[config.mk]
export PLATFORM = asap7
export DESIGN_NAME = div_seq
export DESIGN_NICKNAME = d
export VERILOG_FILES = /design/src/rtl/div_seq_pkg.sv /design/src/rtl/div_step.sv /design/src/rtl/div_seq.sv
export SDC_FILE = /design/constraint.sdc
export NUM_CORES = 1
export LEC_CHECK = 0
export BUFFER_PORTS_ARGS = -buffer_cell BUFx2_ASAP7_75t_R
export CAP_MARGIN = 25
export CORE_MARGIN = 0.5
export CORE_UTILIZATION = 40
export CORNER = BC
export CTS_BUF_LIST = BUFx16f_ASAP7_75t_R
export DETAILED_ROUTE_END_ITERATION = 8
export GPL_TIMING_DRIVEN = 0
export SLEW_MARGIN = 20
export SYNTH_ARGS = -nofsm -noshare
export SYNTH_HDL_FRONTEND = slang
export SYNTH_HIERARCHICAL = 1
export SYNTH_MINIMUM_KEEP_SIZE = 0
export SYNTH_SLANG_ARGS = --single-unit
[constraint.sdc]
# times in ps, capacitances in fF
create_clock -name clk -period 750 [get_ports clk]
set_clock_uncertainty 15 [all_clocks]
set_input_delay 37.5 -clock clk [delete_from_list [all_inputs] [get_ports clk]]
set_output_delay 37.5 -clock clk [all_outputs]
set_load 0.5 [all_outputs]
[src/rtl/div_seq_pkg.sv]
// Shared ALU definitions: divider FSM states and saturation constants.
// Latency: n/a (types and constants only).
// Backpressure: n/a.
package div_seq_pkg;

  // Divider control states
  typedef enum logic [1:0] {
    IDLE = 2'd0,
    CALC = 2'd1,
    FIX  = 2'd2
  } state_t;

  // Saturation values, common with the saturating add/sub unit
  localparam logic [15:0] SAT_POS = 16'h7FFF;
  localparam logic [15:0] SAT_NEG = 16'h8000;

  // Cycles from start sampled to done visible, for the default 16-bit width
  localparam int DIV_W   = 16;
  localparam int DIV_LAT = DIV_W + 2;

endpackage

[src/rtl/div_step.sv]
// One restoring-division iteration on magnitudes: shift {r,q}, trial subtract.
// Latency: combinational.
// Backpressure: none; pure function of its inputs.
module div_step #(
  parameter int WIDTH = 16
) (
  input  logic [WIDTH-1:0] r,
  input  logic [WIDTH-1:0] q,
  input  logic [WIDTH-1:0] d,
  output logic [WIDTH-1:0] r_nxt,
  output logic [WIDTH-1:0] q_nxt
);

  logic [WIDTH-1:0] r_sh;
  logic [WIDTH:0]   diff;

  // Shift the pair left by one, then keep the trial difference when it does not borrow.
  // r < d <= 2^(WIDTH-1) keeps the shifted remainder inside WIDTH bits.
  always_comb begin
    r_sh  = {r[WIDTH-2:0], q[WIDTH-1]};
    diff  = {1'b0, r_sh} - {1'b0, d};
    r_nxt = r_sh;
    q_nxt = {q[WIDTH-2:0], 1'b0};
    if (!diff[WIDTH]) begin
      r_nxt = diff[WIDTH-1:0];
      q_nxt = {q[WIDTH-2:0], 1'b1};
    end
  end

endmodule

[src/rtl/div_seq.sv]
// Multi-cycle signed divider: truncated quotient/remainder with saturation, pV and dz flags.
// Latency: fixed WIDTH+2 clocks from start sampled to done, for every operand pair.
// Backpressure: start is only honoured in IDLE; requests while busy or in FIX are dropped.
module div_seq
  import div_seq_pkg::*;
#(
  parameter int WIDTH = 16
) (
  input  logic             clk,
  input  logic             rst,
  input  logic             start,
  input  logic [WIDTH-1:0] dividend,
  input  logic [WIDTH-1:0] divisor,
  output logic             busy,
  output logic             done,
  output logic [WIDTH-1:0] quot,
  output logic [WIDTH-1:0] rem,
  output logic             pV,
  output logic             dz
);

  localparam int CNT_W = $clog2(WIDTH);

  state_t           state;
  logic [CNT_W-1:0] cnt;
  logic [WIDTH-1:0] dvd;       // raw dividend, kept for signs and the divide-by-zero remainder
  logic [WIDTH-1:0] dvs;       // raw divisor, kept for signs and corner detection
  logic [WIDTH-1:0] dabs;      // |divisor|
  logic [WIDTH-1:0] r_acc;
  logic [WIDTH-1:0] q_acc;
  logic [WIDTH-1:0] r_nxt;
  logic [WIDTH-1:0] q_nxt;
  logic [WIDTH-1:0] dvd_abs;
  logic [WIDTH-1:0] dvs_abs;

  // Operand magnitudes; the most negative value maps onto itself, which is the right unsigned magnitude.
  always_comb begin
    dvd_abs = dividend[WIDTH-1] ? -dividend : dividend;
    dvs_abs = divisor[WIDTH-1]  ? -divisor  : divisor;
  end

  div_step #(.WIDTH(WIDTH)) u_step (
    .r     (r_acc),
    .q     (q_acc),
    .d     (dabs),
    .r_nxt (r_nxt),
    .q_nxt (q_nxt)
  );

  // Control FSM plus datapath; every output is registered here.
  always_ff @(posedge clk or posedge rst) begin
    if (rst) begin
      state <= IDLE;
      cnt   <= '0;
      dvd   <= '0;
      dvs   <= '0;
      dabs  <= '0;
      r_acc <= '0;
      q_acc <= '0;
      busy  <= 1'b0;
      done  <= 1'b0;
      quot  <= '0;
      rem   <= '0;
      pV    <= 1'b0;
      dz    <= 1'b0;
    end else begin
      case (state)
        IDLE: begin
          done <= 1'b0;
          if (start) begin
            dvd   <= dividend;
            dvs   <= divisor;
            dabs  <= dvs_abs;
            r_acc <= '0;
            q_acc <= dvd_abs;
            cnt   <= CNT_W'(WIDTH - 1);
            busy  <= 1'b1;
            pV    <= 1'b0;
            dz    <= 1'b0;
            state <= CALC;
          end
        end
        CALC: begin
          r_acc <= r_nxt;
          q_acc <= q_nxt;
          if (cnt == '0) begin
            state <= FIX;
          end else begin
            cnt <= cnt - 1'b1;
          end
        end
        FIX: begin
          busy  <= 1'b0;
          done  <= 1'b1;
          state <= IDLE;
          // Zero divisor runs the full iteration count so latency never depends on operands.
          if (dvs == '0) begin
            dz   <= 1'b1;
            quot <= dvd[WIDTH-1] ? SAT_NEG : SAT_POS;
            rem  <= dvd;
          end else if (dvd == SAT_NEG && dvs == '1) begin
            pV   <= 1'b1;
            quot <= SAT_POS;
            rem  <= '0;
          end else begin
            quot <= (dvd[WIDTH-1] ^ dvs[WIDTH-1]) ? -q_acc : q_acc;
            rem  <= dvd[WIDTH-1] ? -r_acc : r_acc;
          end
        end
        default: state <= IDLE;
      endcase
    end
  end

endmodule

==> results.txt, run 1 <==
In the synthesized netlist, the number of instances is 879. Among all flip-flop cells after synthesis, the most frequent one is DFFASRHQNx1_ASAP7_75t_R. The CTS root buffer is BUFx16f_ASAP7_75t_R. The count of cells in the finished layout, fillers not included, comes to 1262. A synthesized cell averages 0.1366 um^2. Wires add up to 2602 um.

Clock latency on the worst-skew pair, taken at its later pin, is 51 ps. The final critical-path share of the clock period is 46.26%, and the power density over the cells is 13110 nW/um^2. The quantity of I/O buffers inserted on ports was 68.

The final sum of negative setup slack was 0 ps. Counting instances in the post-synthesis netlist gives the leading cell types as 121 x DFFASRHQNx1_ASAP7_75t_R, 119 x INVx1_ASAP7_75t_R, 87 x OA21x2_ASAP7_75t_R, 82 x AO21x1_ASAP7_75t_R, 62 x XNOR2x2_ASAP7_75t_R. Entering global routing, the biggest net connects 47 pins.

The number of setup buffers added after CTS came out at 0. The logs give 17 for the number of buffers created by CTS and 33 for the total number of yosys warnings. The tree built by TritonCTS fans out to 121 sinks. Across the run, the number of max-cap violations was 0.

Number of failing setup endpoints in the final timing report: 0. The register bit total from synthesis came out at 121. After the last flow step, the layout net total stands at 1157. The kind of capture point of the worst setup path is a flip-flop. In this run the horizontal extent of the chip is 18.32 um.

After detailed routing, the average wire length per cell comes to 2.062 um. TritonCTS built the clock tree. From bottom edge to top edge, the die measures 18.32 um. The routability-driven placement congestion ratio was 0.5587. The startpoint class of the critical path was a flip-flop.

The dominant cell by count in the synthesized netlist was DFFASRHQNx1_ASAP7_75t_R. After synthesis, the netlist uses 45 different library cells. For this block, the via count after detailed routing is 8690. The logs give 7791 for the via count of the first global-routing pass and 64.62 um^2 for the area of the multi-input gates. The top achievable clock speed was 2882 MHz; the portion of synthesized cell area occupied by the leading cell type was 38.21%. Setup repair after global routing left no endpoint under its margin. The count of nets left with antenna violations after detail routing is 0. For the pin with the worst max-slew slack, the measured transition is 97.47 ps.

The minimum clock period after layout was 347.0 ps. For the die area, the log shows 335.8 um^2. The number of placed instances, taps included, is 1198. For the standard cell area after detailed placement, the log shows 135.0 um^2.

For this design the static power due to leakage is 0.08143 uW. Area of all placed cells without fillers: 143.8 um^2. The final number of max-transition violations was 0. The buffer levels on the longest clock path was 2. The placeable core region is 298.6 um^2, and the detailed-route DRC error count is 0.

Post-DP HPWL: 2024 um. The worst-case headroom to the max-slew limit was 69.54%; the detailed-route vias per instance was 6.886. The initialized floorplan defines 64 standard-cell rows. The min-delay analysis places its worst path in the category in -> reg. The post-route netlist has 39.15% of its cells at a drive strength greater than 1.

The deepest level of the CTS H-tree was 4; the maximum fanout along the worst path was 10. The tools report the number of failing hold endpoints at the final stage as 0. Global routing used 9.552% of the available tracks.

The tools report the initial cell density of the core as 40.21%. For the diode insertion count for antenna repair, the log shows 0. The flow ran to the end, and the final reports show no timing, DRC or antenna violations. Clock-pin slew was measured on the worst setup and hold paths at 9 ps.

The number of DRC markers in iteration 0 was 190; the area added between synthesis and finish was 19.81%. The synthesized netlist occupies a cell area of 120.1 um^2. The area used by sequential logic in the layout was 45.87 um^2; the data required time of the worst path was 764 ps.

The data arrival at the endpoint of the critical path was 361 ps. The kind of critical path was reg -> reg. During I/O placement, the number of pins put on the boundary was 71. Summed over all instances, the cell type with the most area after synthesis is DFFASRHQNx1_ASAP7_75t_R.

By area the synthesized netlist is led by DFFASRHQNx1_ASAP7_75t_R 38%, XNOR2x2_ASAP7_75t_R 8.3%, OA21x2_ASAP7_75t_R 7.4%. After synthesis, the share of flip-flops with an asynchronous set or reset is 100.0%. The total overflow left after global routing is 0.

The tools report the filler cell count as 1598. The first global-routing pass estimated 4081 um of wire. The post-synthesis sequential area ratio came out at 38.21%. The maximum vdd drop was 4.220 mV. The first detailed-routing pass ran for 4 iterations.
[registers in the layout, summed over array words and instances, names as in the netlist, 4 cells and up]
signal  cells
cnt         4
rem        16
dvd        16
q_acc      16
quot       16
r_acc      16
dvs        16
dabs       15
[report_power, final]
part / internal (uW) / switching, uW
logic: 598 / 463
registers: 396 / 85.6
clock network: 215 / 128
total: 1210 / 676
[final timing paths]
check	from	end	slack, ps	cells past startpoint
max in group asynchronous	rst	dabs[9]	620	6
hold / removal	dividend[11]	dvd[11]	4	3
min in group asynchronous	rst	rem[5]	5	4
setup / recovery	q_acc[15]	r_acc[15]	403	13
setup reg to reg	q_acc[15]	r_acc[15]	403	13
hold reg to reg	dabs[15]	dabs[15]	24	1
[placed cells by master (no fill, tap or decap), types with 18 or more instances in the layout]
cell type                count
DFFASRHQNx1_ASAP7_75t_R    121
OR2x2_ASAP7_75t_R           25
TIEHIx1_ASAP7_75t_R        121
NAND2x1_ASAP7_75t_R         54
AO32x1_ASAP7_75t_R          23
XNOR2x2_ASAP7_75t_R         62
OAI21x1_ASAP7_75t_R         24
NOR2x1_ASAP7_75t_R          18
AND3x1_ASAP7_75t_R          25
AND2x2_ASAP7_75t_R          33
AOI21x1_ASAP7_75t_R         28
OR3x1_ASAP7_75t_R           20
BUFx2_ASAP7_75t_R          152
OA21x2_ASAP7_75t_R          87
BUFx16f_ASAP7_75t_R         20
AO21x1_ASAP7_75t_R          82
INVx1_ASAP7_75t_R          119
[metal layers]
metal / global-route usage [%] / wire (um)
M7: 0 / 0
M4: 1.783 / 163
M3: 18.92 / 1282
M2: 24.14 / 1118
M6: 0 / 0
M5: 1.787 / 38
[layout make-up]
cell class	count	share of cell area [%]
tie cells	121	3.680
clock buffers	17	3.791
clock inverters	15	0.7400
multi-input cells	581	44.93
repair buffers	103	5.737
plain buffers	56	2.960
well taps	128	2.595
inverters	120	3.680
flip-flops and latches	121	31.89
[per-stage QoR]
stage          setup WS, ps  power, uW  hold slack (ps)  utilization [%]
2_1_floorplan         435.2       1413            21.89                -
3_3_place_gp          386.7       1537            23.83            44.87
3_5_place_dp          405.3       1542            23.99            45.21
4_1_cts               400.5       1889            1.705            48.17
5_1_grt               389.0       1949            2.683            48.17
6_report              403.0       1885            3.515            48.17
[repair_timing]
item	CTS	global route
resized for setup	0	0
hold buffers	32	0
hold endpoints to repair	51	0
[critical path: stages, from the launching register on]
cell and delay (ps):
DFFASRHQNx1_ASAP7_75t_R 39, INVx1_ASAP7_75t_R 15, INVx1_ASAP7_75t_R 21, AND2x2_ASAP7_75t_R 21, FAx1_ASAP7_75t_R 19, MAJx2_ASAP7_75t_R 26, OA21x2_ASAP7_75t_R 19, AO221x1_ASAP7_75t_R 25
AO221x1_ASAP7_75t_R 28, AOI21x1_ASAP7_75t_R 24, BUFx6f_ASAP7_75t_R 23, AO21x1_ASAP7_75t_R 16, XNOR2x1_ASAP7_75t_R 17, AO32x1_ASAP7_75t_R 19
[cell families after synthesis]
group | after synthesis | share of synthesized area [%]
AO/OA/AOI/OAI | 271 | 24.27
flip-flops | 121 | 38.21
buffers and inverters | 176 | 7.931
AND/OR/NAND/NOR | 209 | 16.19
other | 1 | 0.03643
XOR/XNOR | 88 | 11.89
adder cells (fa/ha/maj) | 13 | 1.482
No activity file was read; power rests on OpenSTA's default activity.
==> run 2, diff against run 1 <==
==> constraint.sdc (replaced) <==
# times in ps, capacitances in fF
create_clock -name clk -period 292 [get_ports clk]
set_clock_uncertainty 15 [all_clocks]
set_input_delay 14.6 -clock clk [delete_from_list [all_inputs] [get_ports clk]]
set_output_delay 14.6 -clock clk [all_outputs]
set_load 0.5 [all_outputs]
==> results.txt, run 2 (synthesis results as in run 1) <==
Global-route congestion overflow total: 0 (unchanged). The final reports fail on negative setup slack. For the power dissipated by switching net loads, the log shows 1819 uW (+170%).

Commonest non-fill, non-tap cell in the layout: BUFx2_ASAP7_75t_R. The maximum fanout along the worst path came out at 6 (-4). The largest individual stage delay along the critical path comes from the cell DFFASRHQNx1_ASAP7_75t_R. The logs give -39.96 ps (-445.2 ps) for the post-place setup slack and 17 (unchanged) for the number of buffers created by CTS.

Internal cell power: 3262 uW (+170%). The amount of wire on M3 after detailed routing was 1360 um (+6.1%). The fraction of layout cells with a size suffix above 1 came out at 44.25% (+5.1 points).

The depth of the most critical reg-to-reg path was 13 (unchanged). The longest individual stage delay on the worst path is 41 ps (+2 ps). The tools report the final critical-path setup slack as -21.19 ps (-424.2 ps). The tools report the routability-driven placement congestion ratio as 0.5761 (+3.1%). The flow ran to the end, but the final reports show violations.

The iteration count of the initial detailed-routing pass was 5 (+1). The number of top-level pins is 71 (unchanged). The tools report the diode insertion count for antenna repair as 0 (unchanged). The worst setup path is captured at a flip-flop. From synthesis to final layout, the design area changed by 25.52%. For the deepest level of the CTS H-tree, the log shows 4 (unchanged).

The floorplan die width works out to 18.32 um (unchanged). For the initial cell density of the core, the log shows 40.21% (unchanged). The CTS clock-pin slew for the worst setup and hold paths works out to 10 ps (about the same).

TritonCTS built the clock tree. On the critical path the largest part of the delay comes from compound AO/OA/AOI/OAI gates. Data required time of the worst path: 307 ps (-457 ps).

The worst hold-check path type was in -> reg. The data arrival at the endpoint of the critical path is 328 ps (-33 ps). The tools report the worst-skew pair later-pin latency as 48 ps (-2 ps).

The top cell types in the final layout, fill and taps aside, are 223 x BUFx2_ASAP7_75t_R, 121 x DFFASRHQNx1_ASAP7_75t_R, 121 x TIEHIx1_ASAP7_75t_R. The slew at the pin with the worst max-slew slack is 111.2 ps (+13.77 ps). The buffer levels on the longest clock path is 2 (unchanged), and the height of the die is 18.32 um (unchanged).

The switching fraction of total power was 35.80% (-0.076 points). The minimum clock period after layout came out at 313.2 ps (-33.77 ps). Die area: 335.8 um^2 (unchanged). Reg-to-reg critical path endpoint: r_acc[5]. The sequential group share of total power came out at 24.3% (-1.2 points). The startpoint of the tightest hold check path is divisor[4].

The most numerous cell type found on the critical path is AO221x1_ASAP7_75t_R. The detailed-route vias per instance was 6.726 (-2.3%); the power density over the cells was 33720 nW/um^2 (+160%). For the detailed-route DRC error count, the log shows 0 (unchanged). The routed length on M2 was 1109 um (-0.81%). The run gives 0 (unchanged) as the count of nets left with antenna violations after detail routing.

The post-detailed-routing wire length was 2692 um (+3.5%). The total via count in the routed design was 9053 (+4.2%); the post-DP HPWL was 2008 um (-0.79%). For the final number of max-transition violations, the log shows 0 (unchanged).

The run gives 298.6 um^2 (unchanged) as the placeable core region. The tools report the CTS root buffer as BUFx16f_ASAP7_75t_R. The path with the worst hold slack has its endpoint at dabs[4]. The logs give 8136 (+4.4%) for the via count of the first global-routing pass and 0 (unchanged) for the max-cap check violation count.

The number of failing setup endpoints in the final timing report came out at 17 (+17). Slack of the worst reg-to-reg path: -21 ps (-424 ps). Count of cells along the worst hold path: 5 (+2). The worst hold-check slack is 2.736 ps (-0.7790 ps), and the global-route wire length before repair is 4225 um (+3.5%). The final net count is 1241 (+7.3%). For the number of DRC markers in iteration 0, the log shows 170 (-11%). The clock group share of total power was 17.7% (-0.5 points).

The final critical-path share of the clock period was 107.3% (+61 points); the number of failing hold endpoints at the final stage was 0 (unchanged). The sink count of the clock tree is 121 (unchanged). The maximum vdd drop was 13.01 mV (+210%). The quantity of I/O buffers inserted on ports came out at 68 (unchanged). For the all-layer global routing usage, the log shows 9.936% (+0.38 points).

The buffer and inverter count on the worst path works out to 3 (unchanged). The run gives 58.0% (+1.7 points) as the combinational share of power. The run gives 3193 MHz (+11%) as the top achievable clock speed. Setup repair after global routing could not meet its margin everywhere. The critical path goes through INVx2 > INVx3 > AND2x4 > FAx1 > MAJx2 > OA21x2 > AO221x1 > AO221x1 > AOI21x1 > BUFx6f > OR3x1 > XNOR2x2 > AO32x1. The post-detailed-route wirelength per cell is 2.000 um (-3.0%), and the maximum number of pins on one net before global-route repair is 49 (+4.3%). The sum of M4 wire segment lengths after detailed routing was 191 um (+17%). The run gives 0.08644 uW (+6.2%) as the reported leakage power.

The worst register-to-register path begins at q_acc[15]. The count of standard-cell rows is 64 (unchanged). The startpoint class of the critical path was a flip-flop. The run gives 65.24% (-4.3 points) as the worst-case headroom to the max-slew limit.

The worst setup path is of the reg -> reg kind.
==> run 2: changes by cell type in the layout (fill, tap and decap cells not counted), sizes merged <==
| cell | before | now |
|---|---|---|
| BUF | 176 | 260 |
==> run 2: area by class of cell <==
type | count | area [um^2]
fill | 1621 | 147.9
multi-input combinational | 581 | 64.97
sequential | 121 | 45.87
timing repair buffer | 187 | 14.48
clock buffer | 17 | 5.453
inverter | 120 | 5.409
tie | 121 | 5.293
buffer | 56 | 4.257
tap | 128 | 3.732
clock inverter | 15 | 1.225
==> run 2: worst max-delay path by stage <==
stage	startpoint	endpoint	slack [ps]	depth (start not counted)
2_1_floorplan	r_acc[0]	r_acc[14]	-14	12
3_3_place_gp	rst	dabs[12]	-49	2
3_5_place_dp	r_acc[0]	r_acc[15]	-40	12
4_1_cts	q_acc[15]	r_acc[5]	-24	13
5_1_grt	q_acc[15]	r_acc[5]	-29	13
6_report	q_acc[15]	r_acc[5]	-21	13
==> run 2: timing repair <==
action	CTS	global route
hold endpoints to repair	89	0
pin swaps	14	18
gates cloned	1	0
setup endpoints to repair	17	17
setup buffers	11	2
hold buffers	103	0
resized for setup	5	5
==> run 2: routing by layer <==
metal / share of wire (%) / global-route usage [%]
M6: 0 / 0
M4: 7.1 / 1.795
M7: 0 / 0
M2: 41 / 23.98
M3: 51 / 20.71
M5: 1.1 / 1.775
==> run 2: power groups by stage <==
stage               combinational [uW]  sequential, uW  clock (uW)
floorplan                         2420            1220           0
global placement                  2700            1250           0
detailed placement                2720            1250           0
CTS                               2920            1230         905
global route                      3070            1250         929
finish                            2950            1230         899
==> run 2: tightest hold or removal path, delay by kind of cell <==
family | cells | cell delay, ps
AOI/OAI and AO/OA | 2 | 19
buffers and inverters | 2 | 24
and+or+nand+nor | 1 | 19
==> run 2: stage by stage <==
step | utilization (%) | total power (uW) | setup TNS (ps) | instances | area (um^2)
global placement | 44.92 | 3958 | -4627 | 1195 | 134.1
detailed placement | 45.15 | 3967 | -504.0 | 1197 | 134.8
floorplan | - | 3637 | -90.95 | 999 | 125.4
CTS | 50.33 | 5057 | -313.1 | 1344 | 150.3
global route | 50.46 | 5249 | -422.0 | 1346 | 150.7
finish | 50.46 | 5080 | -271.7 | 1346 | 150.7
==> run 3, diff against run 2 <==
--- a/config.mk
+++ b/config.mk
@@ -16,6 +16,4 @@
 export SLEW_MARGIN = 20
 export SYNTH_ARGS = -nofsm -noshare
 export SYNTH_HDL_FRONTEND = slang
-export SYNTH_HIERARCHICAL = 1
-export SYNTH_MINIMUM_KEEP_SIZE = 0
 export SYNTH_SLANG_ARGS = --single-unit
==> results.txt, run 3 <==
The run gives 1 (-97%) as the total number of yosys warnings. Final critical-path share of the clock period: 101.1% (-6.1 points). For the top achievable clock speed, the log shows 3386 MHz (+6.0%). Setup repair after global routing could not meet its margin everywhere. The M2 track demand over resource in global routing is 26.84% (+2.9 points).

On the critical path the largest part of the delay comes from compound AO/OA/AOI/OAI gates. The diode insertion count for antenna repair is 0 (unchanged). Counting stages on the worst path, the most repeated cell is BUFx6f_ASAP7_75t_R. Buffer and inverter count on the worst path: 4 (+1). The final reports fail on negative setup slack. The adder and majority gate portion of the synthesized area was 0.9539% (-0.53 points); the slack of the worst reg-to-reg path was -3 ps (+18 ps). The total design power was 4584 uW (-9.8%).

The total via count in the routed design came out at 9224 (+1.9%). STA classifies the critical path startpoint as a flip-flop. The slew at the pin with the worst max-slew slack was 130.8 ps (+19.58 ps). For the initial cell density of the core, the log shows 40.55% (+0.34 points).

Floorplan die width: 18.15 um (-0.94%). After global routing, the most crowded layer is M2. Among all flip-flop cells after synthesis, the most frequent one is DFFASRHQNx1_ASAP7_75t_R. For the cell area after technology mapping, the log shows 117.7 um^2 (-2.0%).

Commonest non-fill, non-tap cell in the layout: BUFx2_ASAP7_75t_R. The most area-hungry cell type in the Yosys netlist was DFFASRHQNx1_ASAP7_75t_R. The global routing M4 resource utilization is 2.375% (+0.58 points), and the iteration count of the initial detailed-routing pass is 4 (-1). The commonest cells after synthesis are 121 x DFFASRHQNx1_ASAP7_75t_R, 96 x INVx1_ASAP7_75t_R, 83 x OA21x2_ASAP7_75t_R, 68 x XNOR2x2_ASAP7_75t_R, 66 x AO21x1_ASAP7_75t_R.

Maximum fanout along the worst path: 5 (-1). The via count of the first global-routing pass is 8055 (-1.0%), and the share of flip-flops with an asynchronous set or reset is 100.0% (unchanged). The placeable core region is 290.3 um^2 (-2.8%), and the post-detailed-route wirelength per cell is 2.208 um (+10%). The sink count of the clock tree was 121 (unchanged).

The logs give 0.08657 uW (+0.15%) for the reported leakage power and 0 (unchanged) for the detailed-route DRC error count. STA classifies the critical path endpoint as a flip-flop. The quantity of I/O buffers inserted on ports is 69 (+1.5%). Portion of synthesized cell area occupied by the leading cell type: 38.97% (+0.77 points). The all-layer global routing usage came out at 10.99% (+1.1 points). The endpoint identified for the worst register-to-register timing path is r_acc[15]. The final number of max-transition violations is 0 (unchanged), and the simple-gate share of the synthesized area is 16.56% (+0.37 points). The number of DRC markers in iteration 0 is 185 (+8.8%).

The post-DP HPWL is 2154 um (+7.3%), and the average instance area after synthesis is 0.1396 um^2 (+2.2%). Worst-skew pair later-pin latency: 49 ps (about the same). The share of the synthesized netlist area taken by xor and xnor gates came out at 11.46% (-0.43 points). Capture point of the critical path: r_acc[15]. The final net count is 1207 (-2.7%), and the number of cells produced by synthesis is 843 (-4.1%). Distinct cell type count after synthesis: 44 (-2.2%). Area added between synthesis and finish: 26.26%. Count of cell instances traversed by the critical path: 13 (unchanged). The depth of the most critical reg-to-reg path is 13 (unchanged). The routability-driven placement congestion ratio is 0.5774 (+0.23%). The final critical-path setup slack came out at -3.328 ps (+17.86 ps). The number of failing hold endpoints at the final stage came out at 0 (unchanged).

The worst hold path belongs to the class in -> async. The CTS clock-pin slew for the worst setup and hold paths came out at 11 ps (about the same). By area the synthesized netlist is led by DFFASRHQNx1_ASAP7_75t_R 39%, XNOR2x2_ASAP7_75t_R 9.3%, OA21x2_ASAP7_75t_R 7.2%.

Walking the worst path, the cells encountered are INVx2 > NAND2x1 > FAx1 > INVx1 > MAJx2 > AO211x2 > AO32x1 > AO21x2 > BUFx6f > NAND2x2 > BUFx6f > AND3x1 > OR4x1. The power density over the cells was 30850 nW/um^2 (-8.5%). In this run the worst setup path begins at dvs[0]. In this run the critical register-to-register path is launched from dvs[0]. Clock tree synthesis selected as its root buffer the cell BUFx16f_ASAP7_75t_R. The logs give 7 (-10) for the number of failing setup endpoints in the final timing report and 63 (-1.6%) for the count of standard-cell rows. The tools report the count of nets left with antenna violations after detail routing as 0 (unchanged). The longest individual stage delay on the worst path came out at 45 ps (+4 ps).

The logs give 310 ps (-18 ps) for the data arrival at the endpoint of the critical path and 2 (unchanged) for the buffer levels on the longest clock path. The flow ran to the end, but the final reports show violations. Maximum vdd drop: 9.015 mV (-31%). The height of the die came out at 18.15 um (-0.94%). The global routing usage on M3 is 22.33% (+1.6 points). The share of the synthesized area in compound gates (AO/OA/AOI/OAI) is 24.90% (+0.64 points). TritonCTS built the clock tree.

The detailed-route vias per instance works out to 7.041 (+4.7%). The minimum clock period after layout was 295.3 ps (-17.86 ps); the deepest level of the CTS H-tree was 4 (unchanged). The logs give 0 (unchanged) for the global-route congestion overflow total and 329.5 um^2 (-1.9%) for the die area. The run gives 17 (unchanged) as the number of buffers created by CTS. The critical path's slowest cell was DFFASRHQNx1_ASAP7_75t_R. The global-route wire length before repair was 4402 um (+4.2%). The post-detailed-routing wire length came out at 2892 um (+7.4%).

Dominant combinational cell family by area after synthesis: compound AO/OA/AOI/OAI gates. The data required time of the worst path was 306 ps (about the same). The post-synthesis sequential area ratio was 38.97% (+0.77 points).

The run gives 71 (unchanged) as the number of top-level pins. The tools report the post-place setup slack as -24.70 ps (+15.26 ps). Yosys instantiated no cell more often than DFFASRHQNx1_ASAP7_75t_R. The fraction of layout cells with a size suffix above 1 is 44.17% (-0.081 points).

The run gives 59.12% (-6.1 points) as the worst-case headroom to the max-slew limit. The register bit total from synthesis is 121 (unchanged), and the max-cap check violation count is 0 (unchanged). The worst setup path is of the reg -> reg kind.

The library cells used most frequently in the layout, excluding fill and tap cells, are 221 x BUFx2_ASAP7_75t_R, 121 x DFFASRHQNx1_ASAP7_75t_R, 121 x TIEHIx1_ASAP7_75t_R. The tools report the maximum number of pins on one net before global-route repair as 44 (-10%).
-- run 3: changes by cell type after synthesis, moves of 10 or more --
cell	previous run	this run
AND3x1_ASAP7_75t_R	25	39
XNOR2x1_ASAP7_75t_R	10	0
AO221x1_ASAP7_75t_R	6	19
INVx1_ASAP7_75t_R	119	96
AO21x1_ASAP7_75t_R	82	66
-- run 3: worst min-delay path by stage --
stage	startpoint	endpoint	cells past startpoint
3_5_place_dp	rst	quot[5]	2
5_1_grt	rst	quot[3]	6
4_1_cts	divisor[2]	dvs[2]	5
6_report	rst	quot[3]	6
2_1_floorplan	divisor[13]	dabs[13]	2
3_3_place_gp	divisor[10]	dvs[10]	2
-- run 3: kinds of logic after synthesis --
| kind of cell | Yosys count |
|---|---|
| AOI/OAI and AO/OA | 265 |
| xor gates and xnor gates | 84 |
| adders and majority gates | 8 |
| buffers and inverters | 152 |
| DFF | 121 |
| other | 1 |
| and+or+nand+nor | 212 |
-- run 3: final cells by class --
class	count	area, um^2
Fill cell	1560	141.7
Inverter	96	4.272
Multi-Input combinational cell	569	63.48
Tap cell	126	3.674
Sequential cell	121	45.87
Clock inverter	15	1.648
Timing Repair Buffer	190	14.68
Tie cell	121	5.293
Buffer	55	4.228
Clock buffer	17	5.453
-- run 3: per-layer routing --
layer	wire (um)	vias up
M5	53	0
M1	-	3441
M3	1431	484
M6	0	0
M2	1190	5240
M7	0	-
M4	216	59
-- run 3: report_power, final --
| part | internal, uW | switching [uW] | total (uW) | leakage (uW) |
|---|---|---|---|---|
| registers | 976 | 224 | 1200 | 0.0141 |
| clock network | 559 | 341 | 900 | 0.00643 |
| logic | 1400 | 1080 | 2480 | 0.0661 |
| total | 2940 | 1650 | 4580 | 0.0866 |
-- run 3: per-stage QoR --
step	hold slack (ps)	utilization, %	std cells	cell area [um^2]	setup TNS [ps]
after floorplan	3.552	-	963	123.1	-10.10
after global placement	20.42	45.41	1158	131.8	-4634
after detailed placement	17.73	45.65	1160	132.5	-295.3
after CTS	0.4380	50.92	1301	147.8	-48.91
after global routing	0.1288	51.20	1310	148.6	-137.7
final	1.946	51.20	1310	148.6	-12.25
-- run 3: what timing repair did --
item	in CTS	in global routing
endpoints found under the hold margin	98	7
gates cloned	2	0
resized for setup	4	4
pin swaps	4	6
hold buffers	97	6
setup buffers	10	4
setup endpoints to repair	31	22
-- run 3: worst min-delay path, stage by stage --
cell                 delay (ps)
BUFx2_ASAP7_75t_R            10
BUFx2_ASAP7_75t_R            12
BUFx2_ASAP7_75t_R            12
BUFx2_ASAP7_75t_R            13
INVx3_ASAP7_75t_R             6
BUFx16f_ASAP7_75t_R          16
